## src/rtl/reg_file_read_port_pair.sv

```systemverilog
// rtl/reg_file_read_port_pair.sv - 2^A x W register file, one write port, two handshaked registered read ports
module reg_file_read_port_pair #(
    parameter int W       = 8,
    parameter int A       = 4,
    parameter int ZERO_R0 = 1
) (
    input  logic         clk,
    input  logic         reset_asynchronous,
    input  logic         write_enable,
    input  logic [A-1:0] write_addr,
    input  logic [W-1:0] write_data,
    input  logic         rd_req_a,
    input  logic [A-1:0] rd_addr_a,
    output logic         rd_req_ready_a,
    output logic         rd_valid_a,
    input  logic         rd_ready_a,
    output logic [W-1:0] rd_data_a,
    input  logic         rd_req_b,
    input  logic [A-1:0] rd_addr_b,
    output logic         rd_req_ready_b,
    output logic         rd_valid_b,
    input  logic         rd_ready_b,
    output logic [W-1:0] rd_data_b
);

    localparam int DEPTH = 1 << A;

    typedef enum logic {
        EMPTY = 1'b0,
        FULL  = 1'b1
    } port_state_t;

    logic [W-1:0] regs [DEPTH];
    port_state_t  state_a, state_a_next;
    port_state_t  state_b, state_b_next;
    logic         accept_a, accept_b;
    logic         write_kept;
    logic [W-1:0] read_val_a, read_val_b;

    assign write_kept = write_enable && !((ZERO_R0 != 0) && (write_addr == '0));

    always_ff @(posedge clk or posedge reset_asynchronous) begin
        if (reset_asynchronous) begin
            for (int i = 0; i < DEPTH; i++) begin
                regs[i] <= '0;
            end
        end else if (write_kept) begin
            regs[write_addr] <= write_data;
        end
    end

    // Write-first bypass; the hardwired zero register overrides even the bypass.
    always_comb begin
        read_val_a = regs[rd_addr_a];
        if (write_enable && (write_addr == rd_addr_a)) begin
            read_val_a = write_data;
        end
        if ((ZERO_R0 != 0) && (rd_addr_a == '0)) begin
            read_val_a = '0;
        end
    end

    always_comb begin
        read_val_b = regs[rd_addr_b];
        if (write_enable && (write_addr == rd_addr_b)) begin
            read_val_b = write_data;
        end
        if ((ZERO_R0 != 0) && (rd_addr_b == '0)) begin
            read_val_b = '0;
        end
    end

    assign rd_valid_a     = (state_a == FULL);
    assign rd_valid_b     = (state_b == FULL);
    assign rd_req_ready_a = !rd_valid_a || rd_ready_a;
    assign rd_req_ready_b = !rd_valid_b || rd_ready_b;

    always_ff @(posedge clk or posedge reset_asynchronous) begin
        if (reset_asynchronous) begin
            state_a <= EMPTY;
            state_b <= EMPTY;
        end else begin
            state_a <= state_a_next;
            state_b <= state_b_next;
        end
    end

    always_comb begin
        accept_a     = rd_req_a && rd_req_ready_a;
        accept_b     = rd_req_b && rd_req_ready_b;
        state_a_next = state_a;
        state_b_next = state_b;
        if (accept_a) begin
            state_a_next = FULL;
        end else if (state_a == FULL && rd_ready_a) begin
            state_a_next = EMPTY;
        end
        if (accept_b) begin
            state_b_next = FULL;
        end else if (state_b == FULL && rd_ready_b) begin
            state_b_next = EMPTY;
        end
    end

    // Data is a snapshot taken only on accept, so stalls and drains leave it untouched.
    always_ff @(posedge clk or posedge reset_asynchronous) begin
        if (reset_asynchronous) begin
            rd_data_a <= '0;
            rd_data_b <= '0;
        end else begin
            if (accept_a) begin
                rd_data_a <= read_val_a;
            end
            if (accept_b) begin
                rd_data_b <= read_val_b;
            end
        end
    end

endmodule

```

## config.mk

```make
export PLATFORM = ihp-sg13g2
export DESIGN_NAME = reg_file_read_port_pair
export DESIGN_NICKNAME = d
export VERILOG_FILES = /design/src/rtl/reg_file_read_port_pair.sv
export SDC_FILE = /design/constraint.sdc
export NUM_CORES = 1
export LEC_CHECK = 0
export ABC_AREA = 1
export BUFFER_PORTS_ARGS = -buffer_cell sg13g2_buf_2
export CAP_MARGIN = 15
export CELL_PAD_IN_SITES_DETAIL_PLACEMENT = 1
export CELL_PAD_IN_SITES_GLOBAL_PLACEMENT = 2
export CORE_ASPECT_RATIO = 0.75
export CORE_MARGIN = 20
export CORE_UTILIZATION = 39
export CTS_CLUSTER_DIAMETER = 80
export CTS_CLUSTER_SIZE = 5
export DETAILED_ROUTE_END_ITERATION = 10
export PLACE_DENSITY_LB_ADDON = 0.25
export SKIP_CTS_REPAIR_TIMING = 1
export SYNTH_ARGS = -nofsm -noshare
export SYNTH_HDL_FRONTEND = slang
export SYNTH_SLANG_ARGS = --single-unit
export TNS_END_PERCENT = 1
```

## constraint.sdc

```tcl
create_clock -name clk -period 4 [get_ports clk]
set_input_delay 0.4 -clock clk [delete_from_list [all_inputs] [get_ports clk]]
set_output_delay 0.4 -clock clk [all_outputs]
set_load 0.1 [all_outputs]
```

## ihp-sg13g2_excerpts/config.mk

```make
# Some lines of ihp-sg13g2/config.mk
# A value set with ?= is a default, which the design's own settings replace.
export DONT_USE_CELLS += \
sg13g2_lgcp_1 \
sg13g2_sighold \
sg13g2_slgcp_1 \
sg13g2_dfrbp_2
export IO_PLACER_V ?= Metal2
export IO_PLACER_H ?= Metal3
export MIN_ROUTING_LAYER    ?= Metal2
export MAX_ROUTING_LAYER    ?= Metal5
```

## ihp-sg13g2_excerpts/tech.lef

```lef
# Some lines of ihp-sg13g2/lef/sg13g2_tech.lef
LAYER Metal1
  TYPE ROUTING ;
  DIRECTION HORIZONTAL ;
  PITCH 0.42 ;
  WIDTH 0.16 ;
END Metal1
LAYER Metal2
  TYPE ROUTING ;
  DIRECTION VERTICAL ;
  PITCH 0.48 ;
  WIDTH 0.20 ;
END Metal2
LAYER Metal3
  TYPE ROUTING ;
  DIRECTION HORIZONTAL ;
  PITCH 0.42 ;
  WIDTH 0.20 ;
END Metal3
LAYER Metal4
  TYPE ROUTING ;
  DIRECTION VERTICAL ;
  PITCH 0.48 ;
  WIDTH 0.20 ;
END Metal4
LAYER Metal5
  TYPE ROUTING ;
  DIRECTION HORIZONTAL ;
  PITCH 0.42 ;
  WIDTH 0.20 ;
END Metal5
# Some lines of ihp-sg13g2/lef/sg13g2_stdcell.lef
SITE CoreSite
  CLASS CORE ;
  SIZE 0.48 BY 3.78 ;
END CoreSite
```

## ihp-sg13g2_excerpts/setRC.tcl

```tcl
# Some lines of ihp-sg13g2/setRC.tcl
# Resistance in kohm and capacitance in pF, per um of wire. Final timing uses extracted values instead.
set_layer_rc -layer Metal2 -resistance 2.53519E-03 -capacitance 1.69121E-04
set_layer_rc -layer Metal3 -resistance 1.54329E-03 -capacitance 1.82832E-04
set_layer_rc -layer Metal4 -resistance 6.31424E-04 -capacitance 1.66454E-04
set_layer_rc -layer Metal5 -resistance 6.84051E-04 -capacitance 8.57431E-05
set_wire_rc -signal -resistance 2.07259E-03 -capacitance 1.73072E-04
set_wire_rc -clock -resistance 2.48603E-03 -capacitance 1.44812E-04
```

## ihp-sg13g2_excerpts/cells.lib

```liberty
/* Parts of the Liberty data used for synthesis and timing (excerpt, values as in the source). It
   holds, for a selection of cell families, the type with the most total area after synthesis (run
   1). It also covers part of the worst setup path after layout (run 1). Delay tables are given for
   some arcs of that path. Further tables are examples, with their first few index points only.
   Other cells, attributes and tables are omitted. */
/* ihp-sg13g2/lib/sg13g2_stdcell_typ_1p20V_25C.lib */
library (sg13g2_stdcell_typ_1p20V_25C) {
  delay_model : table_lookup;
  capacitive_load_unit (1,pf);
  leakage_power_unit : "1pW";
  time_unit : "1ns";
  voltage_unit : "1V";
  nom_temperature : 25;
  nom_voltage : 1.2;
  operating_conditions (sg13g2_stdcell_typ_1p20V_25C) {
    process : 1;
    temperature : 25;
    voltage : 1.2;
  }
  power_lut_template (POWER_7x7ds1) {
    variable_1 : input_transition_time;
    variable_2 : total_output_net_capacitance;
  }
  lu_table_template (TIMING_DELAY_7x7ds1) {
    variable_1 : input_net_transition;
    variable_2 : total_output_net_capacitance;
  }
  power_lut_template (passive_POWER_7x1ds1) {
    variable_1 : input_transition_time;
  }
  cell (sg13g2_buf_2) {
    area : 9.072;
    pin (X) {
      direction : "output";
      function : "A";
      timing () {
        related_pin : "A";
        timing_sense : positive_unate;
        timing_type : combinational;
        cell_rise (TIMING_DELAY_7x7ds1) {
          index_1 ("0.0186, 0.0966, 0.174, 0.3294, 0.6408, 1.263, 2.5074");
          index_2 ("0.001, 0.0468, 0.078, 0.1296, 0.216, 0.36, 0.6");
          values ( \
            "0.0560683, 0.126202, 0.169967, 0.241918, 0.362315, 0.562233, 0.895548", \
            "0.0935084, 0.164723, 0.20844, 0.280341, 0.400506, 0.601202, 0.934418", \
            "0.117733, 0.190429, 0.234213, 0.306203, 0.42641, 0.626761, 0.960431", \
            "0.152792, 0.229717, 0.272788, 0.344359, 0.46425, 0.664215, 0.997503", \
            "0.200937, 0.287749, 0.330368, 0.401223, 0.520785, 0.719891, 1.05289", \
            "0.26609, 0.368462, 0.411913, 0.48229, 0.601108, 0.800279, 1.13212", \
            "0.354724, 0.48041, 0.528316, 0.600564, 0.719995, 0.917843, 1.24889" \
          );
        }
      }
    }
    pin (A) {
      direction : "input";
      capacitance : 0.00261926;
    }
  }
  cell (sg13g2_buf_8) {
    area : 23.5872;
    cell_leakage_power : 692.69;
    pin (X) {
      direction : "output";
      function : "A";
    }
    pin (A) {
      direction : "input";
      capacitance : 0.00856578;
    }
  }
  cell (sg13g2_dfrbpq_1) {
    area : 48.9888;
    cell_leakage_power : 510.516;
    pin (Q) {
      direction : "output";
      function : "IQ";
    }
    pin (CLK) {
      direction : "input";
      capacitance : 0.00276968;
      internal_power () {
        rise_power (passive_POWER_7x1ds1) {
          index_1 ("0.0186, 0.0966, 0.174");
          values ( \
            "0.0110468, 0.0106605, 0.0106869" \
          );
        }
      }
    }
    pin (D) {
      direction : "input";
      capacitance : 0.00141962;
    }
    pin (RESET_B) {
      direction : "input";
      capacitance : 0.00508666;
    }
    ff (IQ,IQN) {
      clear : "RESET_B'";
      clocked_on : "CLK";
      next_state : "D";
    }
  }
  cell (sg13g2_nand2_1) {
    area : 7.2576;
    cell_leakage_power : 81.2456;
    pin (Y) {
      direction : "output";
      function : "!(A*B)";
      timing () {
        related_pin : "B";
        timing_sense : negative_unate;
        timing_type : combinational;
        cell_rise (TIMING_DELAY_7x7ds1) {
          index_1 ("0.0186, 0.0966, 0.174, 0.3294, 0.6408, 1.263, 2.5074");
          index_2 ("0.001, 0.0234, 0.039, 0.0648, 0.108, 0.18, 0.3");
          values ( \
            "0.0264791, 0.090237, 0.133536, 0.204924, 0.324401, 0.523744, 0.855106", \
            "0.0522366, 0.133473, 0.178013, 0.249646, 0.36911, 0.568743, 0.899858", \
            "0.0659379, 0.1681, 0.217453, 0.29175, 0.411651, 0.610547, 0.942475", \
            "0.0840519, 0.222351, 0.284003, 0.369849, 0.497313, 0.699015, 1.03054", \
            "0.106256, 0.301444, 0.384298, 0.495999, 0.649235, 0.869541, 1.20945", \
            "0.131124, 0.403961, 0.522651, 0.673976, 0.877915, 1.15026, 1.53505", \
            "0.154918, 0.530652, 0.699457, 0.919187, 1.20134, 1.57142, 2.06205" \
          );
        }
      }
      internal_power () {
        related_pin : "B";
        rise_power (POWER_7x7ds1) {
          index_1 ("0.0186, 0.0966");
          index_2 ("0.001, 0.0234");
          values ( \
            "0.00191815, 0.00206323", \
            "0.00176814, 0.00192937" \
          );
        }
      }
    }
    pin (A) {
      direction : "input";
      capacitance : 0.00288593;
    }
    pin (B) {
      direction : "input";
      capacitance : 0.00297812;
    }
  }
  cell (sg13g2_nor2_1) {
    area : 7.2576;
    pin (Y) {
      direction : "output";
      function : "!(A+B)";
      timing () {
        related_pin : "B";
        timing_sense : negative_unate;
        timing_type : combinational;
        cell_fall (TIMING_DELAY_7x7ds1) {
          index_1 ("0.0186, 0.0966, 0.174, 0.3294, 0.6408, 1.263, 2.5074");
          index_2 ("0.001, 0.0234, 0.039, 0.0648, 0.108, 0.18, 0.3");
          values ( \
            "0.0219387, 0.0737406, 0.108211, 0.165142, 0.260506, 0.419373, 0.68405", \
            "0.0431965, 0.119781, 0.157191, 0.215366, 0.310773, 0.469518, 0.734276", \
            "0.0545436, 0.154157, 0.198188, 0.261703, 0.359724, 0.518755, 0.783124", \
            "0.0688692, 0.205559, 0.262306, 0.339533, 0.449556, 0.615191, 0.880689", \
            "0.0873237, 0.280785, 0.358076, 0.459941, 0.597672, 0.790102, 1.0737", \
            "0.10902, 0.384406, 0.495475, 0.63532, 0.822689, 1.06863, 1.40788", \
            "0.131103, 0.515321, 0.67762, 0.882984, 1.14255, 1.48329, 1.92656" \
          );
        }
      }
    }
    pin (A) {
      direction : "input";
      capacitance : 0.00304068;
    }
    pin (B) {
      direction : "input";
      capacitance : 0.00291906;
    }
  }
  cell (sg13g2_o21ai_1) {
    area : 9.072;
    cell_leakage_power : 126.64;
    pin (Y) {
      direction : "output";
      function : "!((A1+A2)*B1)";
    }
    pin (A1) {
      direction : "input";
      capacitance : 0.00337155;
    }
    pin (A2) {
      direction : "input";
      capacitance : 0.0033406;
    }
    pin (B1) {
      direction : "input";
      capacitance : 0.00320963;
    }
  }
}
```

Word-level counts from Yosys, hierarchy flattened:

Cells that the tools add are included.

* input bits: 27
* output and inout bits: 20
* logic and storage cells: 64
* register bits: 146

* bitwise logic cells: 3
* muxes and demuxes: 17
* reduce and logical (&&, ||, !) cells: 18
* eq/ne operators: 2
* magnitude comparators: 4

Operators with widths (number)
* 128-bit bitwise mux: 1
* 8-bit 2-to-1 mux: 9
* 8-bit binary-select mux with 4-bit select: 2
* 8-bit demux with 4-bit select: 1
* 5-bit greater-or-equal comparator (second input constant): 3
* 4-bit NOT with 5-bit output: 3
* 4-bit zero test: 3
* 4-bit equality test: 2
* 1-bit logical AND: 8
* 5-bit by 1-bit < comparator with 1-bit output (second input constant): 1
* 1-bit 2-to-1 mux: 4
* 2-bit nonzero test: 2
* 1-bit zero test: 3
* 1-bit logical OR: 2

Logic depth before layout (Yosys ltp):

Gate-level depths: netlist (run 1).

* depth after elaboration: 6
* depth in mapped cells: 13
* mapped depth without buffers: 11

Least setup slack after synthesis (run 1):

No wires, ideal clock.

* kind: register to register
* from: register state_b (netlist: rd_valid_b)
* to: register rd_data_b[0]
* stages on the path, launching flop included: 9
* buffers on the path: 2
* period minus slack after synthesis: 1.744 ns
* data required time: 3.880 ns
* path slack: 2.256 ns
* library setup time: 0.120 ns
* arrival time: 1.624 ns
* cells stage by stage: dfrbpq_1 > nand2b_1 > nand2_1 > buf_2 > a21o_1 > buf_4 > nor2_1 > nand2_1 > nand2_2

* cells in the longest elaborated chain, start to end: 3

RTL lines
* start: declaration: RTL line 35 `port_state_t state_b, state_b_next;`
* start signal: assignment: RTL line 84 `state_b <= state_b_next;`
* 1-bit zero test: RTL line 76 `assign rd_req_ready_b = !rd_valid_b || rd_ready_b;`
* 1-bit logical OR: RTL line 76
* net rd_req_ready_b: RTL line 20 `output logic rd_req_ready_b,`
* 1-bit logical AND: RTL line 90 `accept_b = rd_req_b && rd_req_ready_b;`
* end signal: assignment: RTL line 115 `rd_data_b <= read_val_b;`
* end: declaration: RTL line 23 `output logic [W-1:0] rd_data_b`

The timed path passes the listed nets, and every way through them passes these cells.
A chain may end at the register's enable or synchronous reset.

Worst setup path after layout (run 1):

* from: input rd_addr_a[2]
* to: register rd_data_a[1]

* cells in the longest elaborated chain, start to end: 6
* elaborated cells between the ends (all ways): 9
* classes of those cells: eq/ne: 1; mux: 5; bitwise: 1; reduce/logical: 2

RTL lines
* start: declaration: RTL line 13 `input logic [A-1:0] rd_addr_a,`
* 4-bit NOT with 5-bit output (not written as such): RTL line 54 `read_val_a = regs[rd_addr_a];`
* 8-bit binary-select mux with 4-bit select: RTL line 54
* 8-bit 2-to-1 mux (not written as such) (2 in a row): RTL line 54
* 8-bit 2-to-1 mux: RTL line 55 `if (write_enable && (write_addr == rd_addr_a)) begin`
* 8-bit 2-to-1 mux *: RTL line 58 `if ((ZERO_R0 != 0) && (rd_addr_a == '0)) begin`
* end signal: assignment: RTL line 112 `rd_data_a <= read_val_a;`
* end: declaration: RTL line 17 `output logic [W-1:0] rd_data_a,`

Mark *: on every way between the ends. The rest lies on a longest branch, timed or not. The select of a mux whose other input is x is not followed.

Cells and area after synthesis (run 1), for the excerpt's cell types:

Instances and area
* dfrbpq_1: number 138, area of all instances 6760.5 um2
* nand2_1: number 508, area of all instances 3686.9 um2
* o21ai_1: number 130, area of all instances 1179.4 um2
* buf_8: number 26, area of all instances 613.3 um2
* nor2_1: number 76, area of all instances 551.6 um2
* buf_2: number 19, area of all instances 172.4 um2
* other types (20): number 326, area of all instances 3091.7 um2
* all cells: number 1223, area of all instances 16055.6 um2

Worst setup path after layout (run 1), arc by arc:

Extracted parasitics: loads include the wires, and delays are computed at the effective capacitance, not at the whole load.

* kind: input to register
* arrival at the input port: 0.4000 ns

Arcs
* buf_2: timing arc A to X, transitions rise to rise, input wire delay 0.0000 ns, slew at the input 0.0001 ns, load capacitance 0.0269 pF, cell delay 0.0864 ns
* buf_1: timing arc A to X, transitions rise to rise, input wire delay 0.0006 ns, slew at the input 0.0637 ns, load capacitance 0.0602 pF, cell delay 0.2356 ns
* buf_1: timing arc A to X, transitions rise to rise, input wire delay 0.0015 ns, slew at the input 0.2494 ns, load capacitance 0.0476 pF, cell delay 0.2534 ns
* buf_1: timing arc A to X, transitions rise to rise, input wire delay 0.0001 ns, slew at the input 0.1990 ns, load capacitance 0.0497 pF, cell delay 0.2489 ns
* nor2_1: timing arc B to Y, transitions rise to fall, input wire delay 0.0006 ns, slew at the input 0.2075 ns, load capacitance 0.0036 pF, cell delay 0.0701 ns
* nor2_1: timing arc B to Y, transitions fall to rise, input wire delay 0.0000 ns, slew at the input 0.0500 ns, load capacitance 0.0043 pF, cell delay 0.0647 ns
* nand2_1: timing arc A to Y, transitions rise to fall, input wire delay 0.0000 ns, slew at the input 0.0600 ns, load capacitance 0.0059 pF, cell delay 0.0650 ns
* nand2_1: timing arc B to Y, transitions fall to rise, input wire delay 0.0001 ns, slew at the input 0.0508 ns, load capacitance 0.0081 pF, cell delay 0.0595 ns
* nand2_1: timing arc A to Y, transitions rise to fall, input wire delay 0.0001 ns, slew at the input 0.0498 ns, load capacitance 0.0099 pF, cell delay 0.0793 ns
* nand2_1: timing arc A to Y, transitions fall to rise, input wire delay 0.0002 ns, slew at the input 0.0808 ns, load capacitance 0.0091 pF, cell delay 0.0688 ns
* nand2_1: timing arc A to Y, transitions rise to fall, input wire delay 0.0001 ns, slew at the input 0.0576 ns, load capacitance 0.0211 pF, cell delay 0.1338 ns
* nand2_1: timing arc B to Y, transitions fall to rise, input wire delay 0.0008 ns, slew at the input 0.1351 ns, load capacitance 0.0044 pF, cell delay 0.0730 ns
* nand2_1: timing arc A to Y, transitions rise to fall, input wire delay 0.0000 ns, slew at the input 0.0524 ns, load capacitance 0.0043 pF, cell delay 0.0552 ns
* nand2_1: timing arc A to Y, transitions fall to rise, input wire delay 0.0000 ns, slew at the input 0.0418 ns, load capacitance 0.0019 pF, cell delay 0.0318 ns

* arrival time: 1.9299 ns
* data required time: 4.2540 ns
* path slack: 2.3241 ns

==> metrics.md, run 1 <==
| Metric | Value |
|---|---|
| Chip height | `216 um` |
| HPWL after DPL | `35.4 mm` |
| Synth Warn # | `1` |
| CP startpoint kind | `input port` |
| Netlist Area Pre-Place | `16100 um2` |
| Tapcells | `0` |
| Max-cap violations | `0` |
| CORE AREA | `39800 um2` |
| # DRC | `0` |
| FILL cells | `2986` |
| Highest Signal Layer | `Metal5` |
| Minimum clock period | `1680 ps` |
| Pre-Repair DR Iteration Count | `4` |
| Status | `finished with violations` |
| R2R Setup Slk | `2920 ps` |
| Period Utilization, post-route | `41.9%` |
| Max-fanout violation count | `1` |
| Row cnt | `45` |
| Leakage | `1340 nW` |
| Most frequent cells in the layout | `nand2_1, dfrbpq_1, o21ai_1` |
| Root Buffer | `buf_8` |
| IO Count | `47` |
| CP arrival | `1930 ps` |
| Rel. slew slack | `86.1%` |
| RSZ-0062 raised after global routing | `false` |
| VDD IR-drop max | `7.87 mV` |
| Final core utilization | `44.2%` |
| Violated checks | `fanout limit` |
| Initial antenna violation count | `0` |
| CTS tree | `built` |
| Gr ovfl total | `0` |
| Worst skew pair latency | `380 ps` |
| Setup TNS Final | `0 ps` |
| Total power | `4.86 mW` |
| 1st-iter DRT viols | `377` |
| Metal2 wire length | `21.2 mm` |
| Worst-path maximum fanout | `8` |
| Post-Route WL | `44.7 mm` |
| Worst min path class | `in -> reg` |
| Number of global-route vias before repair | `8893` |
| GP Congestion | `0.491` |
| Pwr/cell area | `276 nW/um2` |
| Post-Syn Instances | `1223` |
| Top cells by area, synth | `dfrbpq_1, nand2_1, o21ai_1` |
| Syn avg cell area | `13.1 um2` |
| Slew @ Worst Pin | `348 ps` |
| WS Path Type | `in -> reg` |
| Area leader, netlist | `dfrbpq_1` |
| Buffers added on ports | `46` |
| Pin count of the biggest net entering global routing | `17` |
| Commonest non-fill, non-tap cell in the layout | `nand2_1` |
| Sequential area share after synthesis | `42.1%` |
| Clk slew on worst S/H paths | `30 ps` |
| First-pass GRT wire length | `66.2 mm` |
| Post-Syn Nets | `1250` |
| Max-slew violation count | `0` |
| Finish-stage setup viols | `0` |
| Initial Util | `40.4%` |
| ANT nets after route | `0` |
| Netlist cell types | `26` |
| Diode count | `0` |
| Max Clk Rate | `597 MHz` |
| Vias per inst | `6.11` |
| H-tree levels | `5` |
| Final-report hold violation count | `0` |
| Clock sinks | `138` |
| Post-synthesis sequential element count | `138` |
| Critical Path RT | `4250 ps` |
| Metal3 WL | `22.8 mm` |
| Die Wd | `274 um` |
| Yosys top cell area share | `42.1%` |
| Share of layout cells above drive strength 1 | `12.6%` |
| CP endpoint kind | `register` |
| CTS max path bufs | `3` |
| Die area | `59200 um2` |
| Via Count | `8376` |
| Layout area overhead | `9.58%` |
| Nets | `1389` |
| CTS buffer count | `49` |
| Clk_skew | `10.7 ps` |
| GRT Total Usage | `10.0%` |
| Routed wl Metal4 | `665 um` |
| Drt wl/cell | `32.7 um` |
-- area by class of cell --
class,count,area [um2],share of cell area (%)
clock inverters,10,54.4,0.309
flip-flops and latches,138,6760,38.4
clock buffers,49,1500,8.55
multi-input cells,918,7430,42.2
repair buffers,163,1270,7.20
inverters,92,577,3.28
-- sequential cells by signal (all words and copies together) (netlist names) --
register / flops
rd_data_a: 8
rd_data_b: 8
rd_valid_a: 1
regs: 120
rd_valid_b: 1
-- power by group --
part           internal [mW]  switching (mW)
Sequential              2.23           0.127
Clock                   1.19           0.536
Combinational          0.226           0.538
-- routing by layer --
| layer | vias up | global-route usage (%) |
|---|---|---|
| Metal5 | - | 0 |
| Metal4 | 7 | 0.135 |
| Metal2 | 4065 | 22.0 |
| Metal1 | 4202 | - |
| Metal3 | 102 | 18.2 |
-- final timing paths --
check                                       start                       end  cells past startpoint
max reg2reg                rd_valid_b$_DFFE_PP0P_  rd_data_b[0]$_DFFE_PP0P_                      6
max                                  rd_addr_a[2]  rd_data_a[1]$_DFFE_PP0P_                     14
min reg2reg                   regs[8]$_DFFE_PP0P_       regs[8]$_DFFE_PP0P_                      2
min in group asynchronous      reset_asynchronous     regs[102]$_DFFE_PP0P_                      2
min                                 write_data[4]      regs[68]$_DFFE_PP0P_                      3
max in group asynchronous      reset_asynchronous       regs[5]$_DFFE_PP0P_                      6
-- logic make-up after synthesis --
logic type	Yosys count	share of synthesized area, %
simple gates	729	35.5
xor+xnor	3	0.271
compound gates	186	10.6
buf+inv	167	11.6
flops	138	42.1
-- critical path, cell delays in order --
cell,delay [ps]
buf_2,90
buf_1,240
buf_1,250
buf_1,250
nor2_1,70
nor2_1,60
nand2_1,70
nand2_1,60
nand2_1,80
nand2_1,70
nand2_1,130
nand2_1,70
nand2_1,60
nand2_1,30
-- synthesized netlist by cell type --
cell	n
a21o_1	2
a21oi_1	54
buf_1	8
buf_16	4
buf_2	19
buf_4	18
buf_8	26
dfrbpq_1	138
inv_1	78
inv_2	6
inv_4	5
inv_8	3
nand2_1	508
nand2_2	31
nand2b_1	6
nand2b_2	1
nand3_1	61
nor2_1	76
nor2_2	25
nor2b_1	14
nor2b_2	3
nor3_1	1
nor3_2	3
o21ai_1	130
xnor2_1	1
xor2_1	2
-- stage by stage --
step	setup WS (ps)	area (um2)	hold slack, ps	instances
3_5_place_dp	2030	16000	283	1311
6_report	2320	17600	247	1370
5_1_grt	2290	17600	218	1370
2_1_floorplan	1040	16100	267	1223
4_1_cts	2420	17600	225	1370
3_3_place_gp	2030	16000	278	1311
Power figures use the tool's default switching activity.
==> run 2, diff against run 1 <==
--- a/config.mk
+++ b/config.mk
@@ -12,7 +12,7 @@
 export CELL_PAD_IN_SITES_GLOBAL_PLACEMENT = 2
 export CORE_ASPECT_RATIO = 0.75
 export CORE_MARGIN = 20
-export CORE_UTILIZATION = 39
+export CORE_UTILIZATION = 35
 export CTS_CLUSTER_DIAMETER = 80
 export CTS_CLUSTER_SIZE = 5
 export DETAILED_ROUTE_END_ITERATION = 10
==> constraint.sdc (replaced) <==
create_clock -name clk -period 1.45 [get_ports clk]
set_input_delay 0.145 -clock clk [delete_from_list [all_inputs] [get_ports clk]]
set_output_delay 0.145 -clock clk [all_outputs]
set_load 0.1 [all_outputs]
==> metrics.md, run 2 (synthesis results as in run 1) <==
| Metric | Value |
|---|---|
| Clk_skew | `14.5 ps` |
| Max Clk Rate | `868 MHz` |
| CP endpoint kind | `register` |
| 1st-iter DRT viols | `357` |
| Crit-path max cell delay | `340 ps` |
| Die Wd | `287 um` |
| Logic gate share of total power | `16.1%` |
| Rel. slew slack | `85.0%` |
| Largest register FFs | `120` |
| Share of layout cells above drive strength 1 | `14.9%` |
| Commonest non-fill, non-tap cell in the layout | `nand2_1` |
| CTS buffer count | `49` |
| Minimum clock period | `1150 ps` |
| Period Utilization, post-route | `79.4%` |
| Layout area overhead | `12.5%` |
| Worst skew pair latency | `380 ps` |
| Most frequent cells in the layout | `nand2_1, dfrbpq_1, o21ai_1` |
| Fin cells | `1399` |
| Final core utilization | `40.3%` |
| H-tree levels | `5` |
| Nets | `1418` |
| Final-report hold violation count | `0` |
| First-pass GRT wire length | `67.6 mm` |
| Status | `finished with violations` |
| Sequential power share | `48.6%` |
| Gr ovfl total | `0` |
| CTS tree | `built` |
| CORE AREA | `44800 um2` |
| Clock sinks | `138` |
| Tapcells | `0` |
| Post-DP Area | `16400 um2` |
| P_int | `10.1 mW` |
| Worst min path class | `in -> reg` |
| Critical path cell sequence | `dlygate4sd3_1, buf_2, nand2b_1, nand2_1, a21o_1, nor2_1, nand2_1, nand2_2` |
| CP startpoint kind | `input port` |
| Net Sw Frac | `24.7%` |
| RSZ-0062 raised after global routing | `false` |
| Pre-Repair DR Iteration Count | `4` |
| WS Path Type | `in -> reg` |
| Slew @ Worst Pin | `375 ps` |
| Drt wl/cell | `32.7 um` |
| ANT nets after route | `0` |
| IO Count | `47` |
| Final worst slack | `298 ps` |
| Chip height | `225 um` |
| Pwr/cell area | `744 nW/um2` |
| Most flops, register | `regs` |
| Placed instance count | `1332` |
| # DRC | `0` |
| Largest regs | `regs x120, rd_data_a x8, rd_data_b x8` |
| Buffers added on ports | `46` |
| Max-cap violations | `0` |
| Max-fanout violation count | `1` |
| Violated checks | `fanout limit` |
| Critical Path RT | `1710 ps` |
| CTS max path bufs | `3` |
| Worst-path maximum fanout | `8` |
| VDD IR-drop max | `30.5 mV` |
| Die area | `64800 um2` |
| Worst hold slack | `5.73 ps` |
| Finish-stage setup viols | `0` |
| Placement Setup Slack | `92.7 ps` |
| Vias per inst | `5.85` |
| Clk pwr share | `35.4%` |
| Number of global-route vias before repair | `9038` |
| Row cnt | `48` |
| Initial antenna violation count | `0` |
| Post-Route WL | `45.7 mm` |
| Pin count of the biggest net entering global routing | `17` |
| CP arrival | `1410 ps` |
| Diode count | `0` |
| HPWL after DPL | `36.8 mm` |
| Switch Pwr | `3.31 mW` |
| Root Buffer | `buf_8` |
| GP Congestion | `0.521` |
| GRT Total Usage | `9.40%` |
| Max-slew violation count | `0` |
| Leakage | `1640 nW` |
| Max stage delay cell, worst path | `dlygate4sd3_1` |
| Most frequent CP cell | `nand2_1` |
| Post-Layout Inst Area | `18100 um2` |
| Clk slew on worst S/H paths | `30 ps` |
| Via Count | `8183` |
| Initial Util | `35.9%` |
[run 2: cell count changes in the layout (fill, tap and decap cells not counted)]
cell | previous run | this run
buf_2 | 46 | 72
buf_1 | 117 | 103
dlygate4sd3_1 | 0 | 8
buf_8 | 33 | 40
buf_4 | 0 | 2
inv_1 | 88 | 87
inv_2 | 6 | 7
[run 2: stage by stage]
step                power [mW]  TNS, ps
floorplan                 7.98   -19490
global placement          8.67        0
detailed placement        8.71        0
CTS                       13.5        0
global route              14.0        0
finish                    13.4        0
[run 2: worst max-delay path: cells and delay by family]
| kind | cells | cell delay, ps |
|---|---|---|
| buffers and inverters | 2 | 410 |
| and+or+nand+nor | 5 | 580 |
| AOI/OAI and AO/OA | 1 | 270 |
[run 2: layout make-up]
cell class / count / area (um2)
sequential: 138 / 6760
timing repair buffer: 192 / 1730
multi-input combinational: 918 / 7430
fill: 3312 / 26700
clock inverter: 10 / 54.4
inverter: 92 / 579
clock buffer: 49 / 1500
[run 2: worst paths after layout]
kind | from | end | slack [ps] | cells past startpoint
setup / recovery | rd_ready_b | rd_data_b[3]$_DFFE_PP0P_ | 300 | 8
hold / removal | rd_ready_a | rd_valid_a$_DFFE_PP0P_ | 6 | 3
setup reg to reg | rd_valid_b$_DFFE_PP0P_ | rd_data_b[3]$_DFFE_PP0P_ | 330 | 6
hold reg to reg | regs[4]$_DFFE_PP0P_ | regs[4]$_DFFE_PP0P_ | 290 | 2
max in group asynchronous | reset_asynchronous | regs[9]$_DFFE_PP0P_ | 850 | 4
min in group asynchronous | reset_asynchronous | rd_data_a[3]$_DFFE_PP0P_ | 200 | 3
[run 2: power by group through the flow]
stage / clock network [mW] / logic (mW) / registers [mW]
detailed placement: 0 / 2.14 / 6.56
floorplan: 0 / 1.25 / 6.73
global placement: 0 / 2.11 / 6.56
finish: 4.75 / 2.16 / 6.53
global route: 4.99 / 2.40 / 6.59
CTS: 4.79 / 2.16 / 6.53
[run 2: per-layer routing]
layer / track usage [%] / vias to the layer above / routed length [um]
Metal1: - / 4276 / -
Metal5: 0.113 / - / 151
Metal3: 17.4 / 58 / 23100
Metal4: 0.0264 / 4 / 507
Metal2: 20.2 / 3845 / 22000
==> run 3, diff against run 2 <==
==> constraint.sdc (replaced) <==
create_clock -name clk -period 0.9 [get_ports clk]
set_input_delay 0.09 -clock clk [delete_from_list [all_inputs] [get_ports clk]]
set_output_delay 0.09 -clock clk [all_outputs]
set_load 0.1 [all_outputs]
==> metrics.md, run 3 (synthesis results as in run 1) <==
| Metric | Value |
|---|---|
| Status | `finished with violations` |
| Violated checks | `fanout limit, setup timing` |
| Post-DP Area | `18800 um2` |
| ANT nets after route | `0` |
| Critical path cell sequence | `nand2b_1, buf_1, buf_8` |
| Max-cap violations | `0` |
| Final-report hold violation count | `0` |
| Share of layout cells above drive strength 1 | `25.5%` |
| Count of buffer and inverter cells on the critical path | `2` |
| CTS tree | `built` |
| Crit path to | `rd_req_ready_b` |
| Most flops, register | `regs` |
| Setup TNS Final | `-88.5 ps` |
| Die Wd | `287 um` |
| Rel. slew slack | `87.4%` |
| Worst hold slack | `14.9 ps` |
| CTS buffer count | `49` |
| IO Count | `47` |
| Vias per inst | `5.59` |
| Largest register FFs | `120` |
| Chip height | `225 um` |
| Routed wl Metal4 | `390 um` |
| Nets | `1595` |
| CORE AREA | `44800 um2` |
| Gr ovfl total | `0` |
| 1st-iter DRT viols | `315` |
| Initial antenna violation count | `0` |
| Via Count | `8802` |
| GRT Total Usage | `9.64%` |
| RR Endpoint | `rd_data_a[3]$_DFFE_PP0P_` |
| H-tree levels | `5` |
| Crit-path max cell delay | `180 ps` |
| Layout area overhead | `29.7%` |
| RSZ-0062 raised after global routing | `true` |
| Clk slew on worst S/H paths | `20 ps` |
| Pwr/cell area | `1080 nW/um2` |
| Clock sinks | `138` |
| Levels on crit path | `3` |
| Slew @ Worst Pin | `317 ps` |
| CP arrival | `840 ps` |
| Worst skew pair latency | `370 ps` |
| Number of global-route vias before repair | `9560` |
| Critical Path Start | `rd_valid_b$_DFFE_PP0P_` |
| Critical Path RT | `810 ps` |
| Worst min path class | `in -> reg` |
| Max-fanout violation count | `1` |
| Drt wl/cell | `29.9 um` |
| CTS max path bufs | `3` |
| Total power | `22.5 mW` |
| Minimum clock period | `927 ps` |
| Die area | `64800 um2` |
| Finish-stage setup viols | `6` |
| Metal3 WL | `23.3 mm` |
| R2R Setup Slk | `-10 ps` |
| Placed instance count | `1516` |
| Max Clk Rate | `1080 MHz` |
| # DRC | `0` |
| Tapcells | `0` |
| CP endpoint kind | `output pin` |
| Commonest non-fill, non-tap cell in the layout | `nand2_1` |
| Row cnt | `48` |
| Fin cells | `1576` |
| Clk_skew | `6.87 ps` |
| CP startpoint kind | `register` |
| Post-Layout Inst Area | `20800 um2` |
| First-pass GRT wire length | `70.0 mm` |
| Top cell family by delay on the critical path | `buffers and inverters` |
| Root Buffer | `buf_8` |
| Period Utilization, post-route | `103%` |
| Reg2Reg Depth | `10` |
| Pre-Repair DR Iteration Count | `4` |
| Leakage | `1500 nW` |
| Max-slew violation count | `0` |
| Diode count | `0` |
| Max stage delay cell, worst path | `dfrbpq_1` |
| Pin count of the biggest net entering global routing | `17` |
| GP Congestion | `0.507` |
| HPWL after DPL | `38.2 mm` |
| Final worst slack | `-27.2 ps` |
| Metal2 wire length | `23.5 mm` |
| Largest regs | `regs x120, rd_data_a x8, rd_data_b x8` |
| Buffers added on ports | `46` |
| Worst-path maximum fanout | `2` |
| WS Path Type | `reg -> out` |
| Most frequent cells in the layout | `nand2_1, buf_1, o21ai_1` |
| Launching point of the worst reg2reg path | `regs[35]$_DFFE_PP0P_` |
| Post-Route WL | `47.1 mm` |
| Initial Util | `35.9%` |
| VDD IR-drop max | `25.6 mV` |
run 3: final cells by class:
| type | count | area [um2] |
|---|---|---|
| Fill cell | 3241 | 23900 |
| Clock buffer | 49 | 1500 |
| Timing Repair Buffer | 369 | 4220 |
| Sequential cell | 138 | 6790 |
| Inverter | 92 | 613 |
| Multi-Input combinational cell | 918 | 7650 |
| Clock inverter | 10 | 54.4 |
run 3: tightest hold or removal path: cells and delay by family:
family | cells | cell delay (ps)
AND/OR/NAND/NOR | 2 | 120
buffers and inverters | 2 | 140
run 3: how the worst min path moves through the flow:
stage	startpoint	end	slack (ps)	cells after the start
floorplan	write_data[0]	regs[32]$_DFFE_PP0P_	190	2
global placement	regs[116]$_DFFE_PP0P_	regs[116]$_DFFE_PP0P_	280	2
detailed placement	regs[56]$_DFFE_PP0P_	regs[56]$_DFFE_PP0P_	280	2
CTS	write_data[0]	regs[64]$_DFFE_PP0P_	-80	3
global route	rd_ready_a	rd_valid_a$_DFFE_PP0P_	1	4
finish	rd_ready_a	rd_valid_a$_DFFE_PP0P_	10	4
run 3: where the power goes:
part | internal [mW] | total [mW] | switching (mW)
combinational | 1.69 | 4.30 | 2.61
clock | 5.30 | 7.69 | 2.39
sequential | 9.97 | 10.6 | 0.580
run 3: stage by stage:
stage                     utilization [%]  setup WS [ps]
after floorplan                         -           -844
after global placement               41.8           -280
after detailed placement             41.9           -336
after CTS                            45.4           -132
after global routing                 46.5           -121
final                                46.5          -27.2
run 3: per-layer routing:
| layer | vias to the layer above | GRT usage (%) | part of all wire, % |
|---|---|---|---|
| Metal2 | 4099 | 21.4 | 50 |
| Metal5 | - | 0 | 0 |
| Metal1 | 4630 | - | - |
| Metal4 | 0 | 0.00660 | 0.83 |
| Metal3 | 73 | 17.5 | 49 |
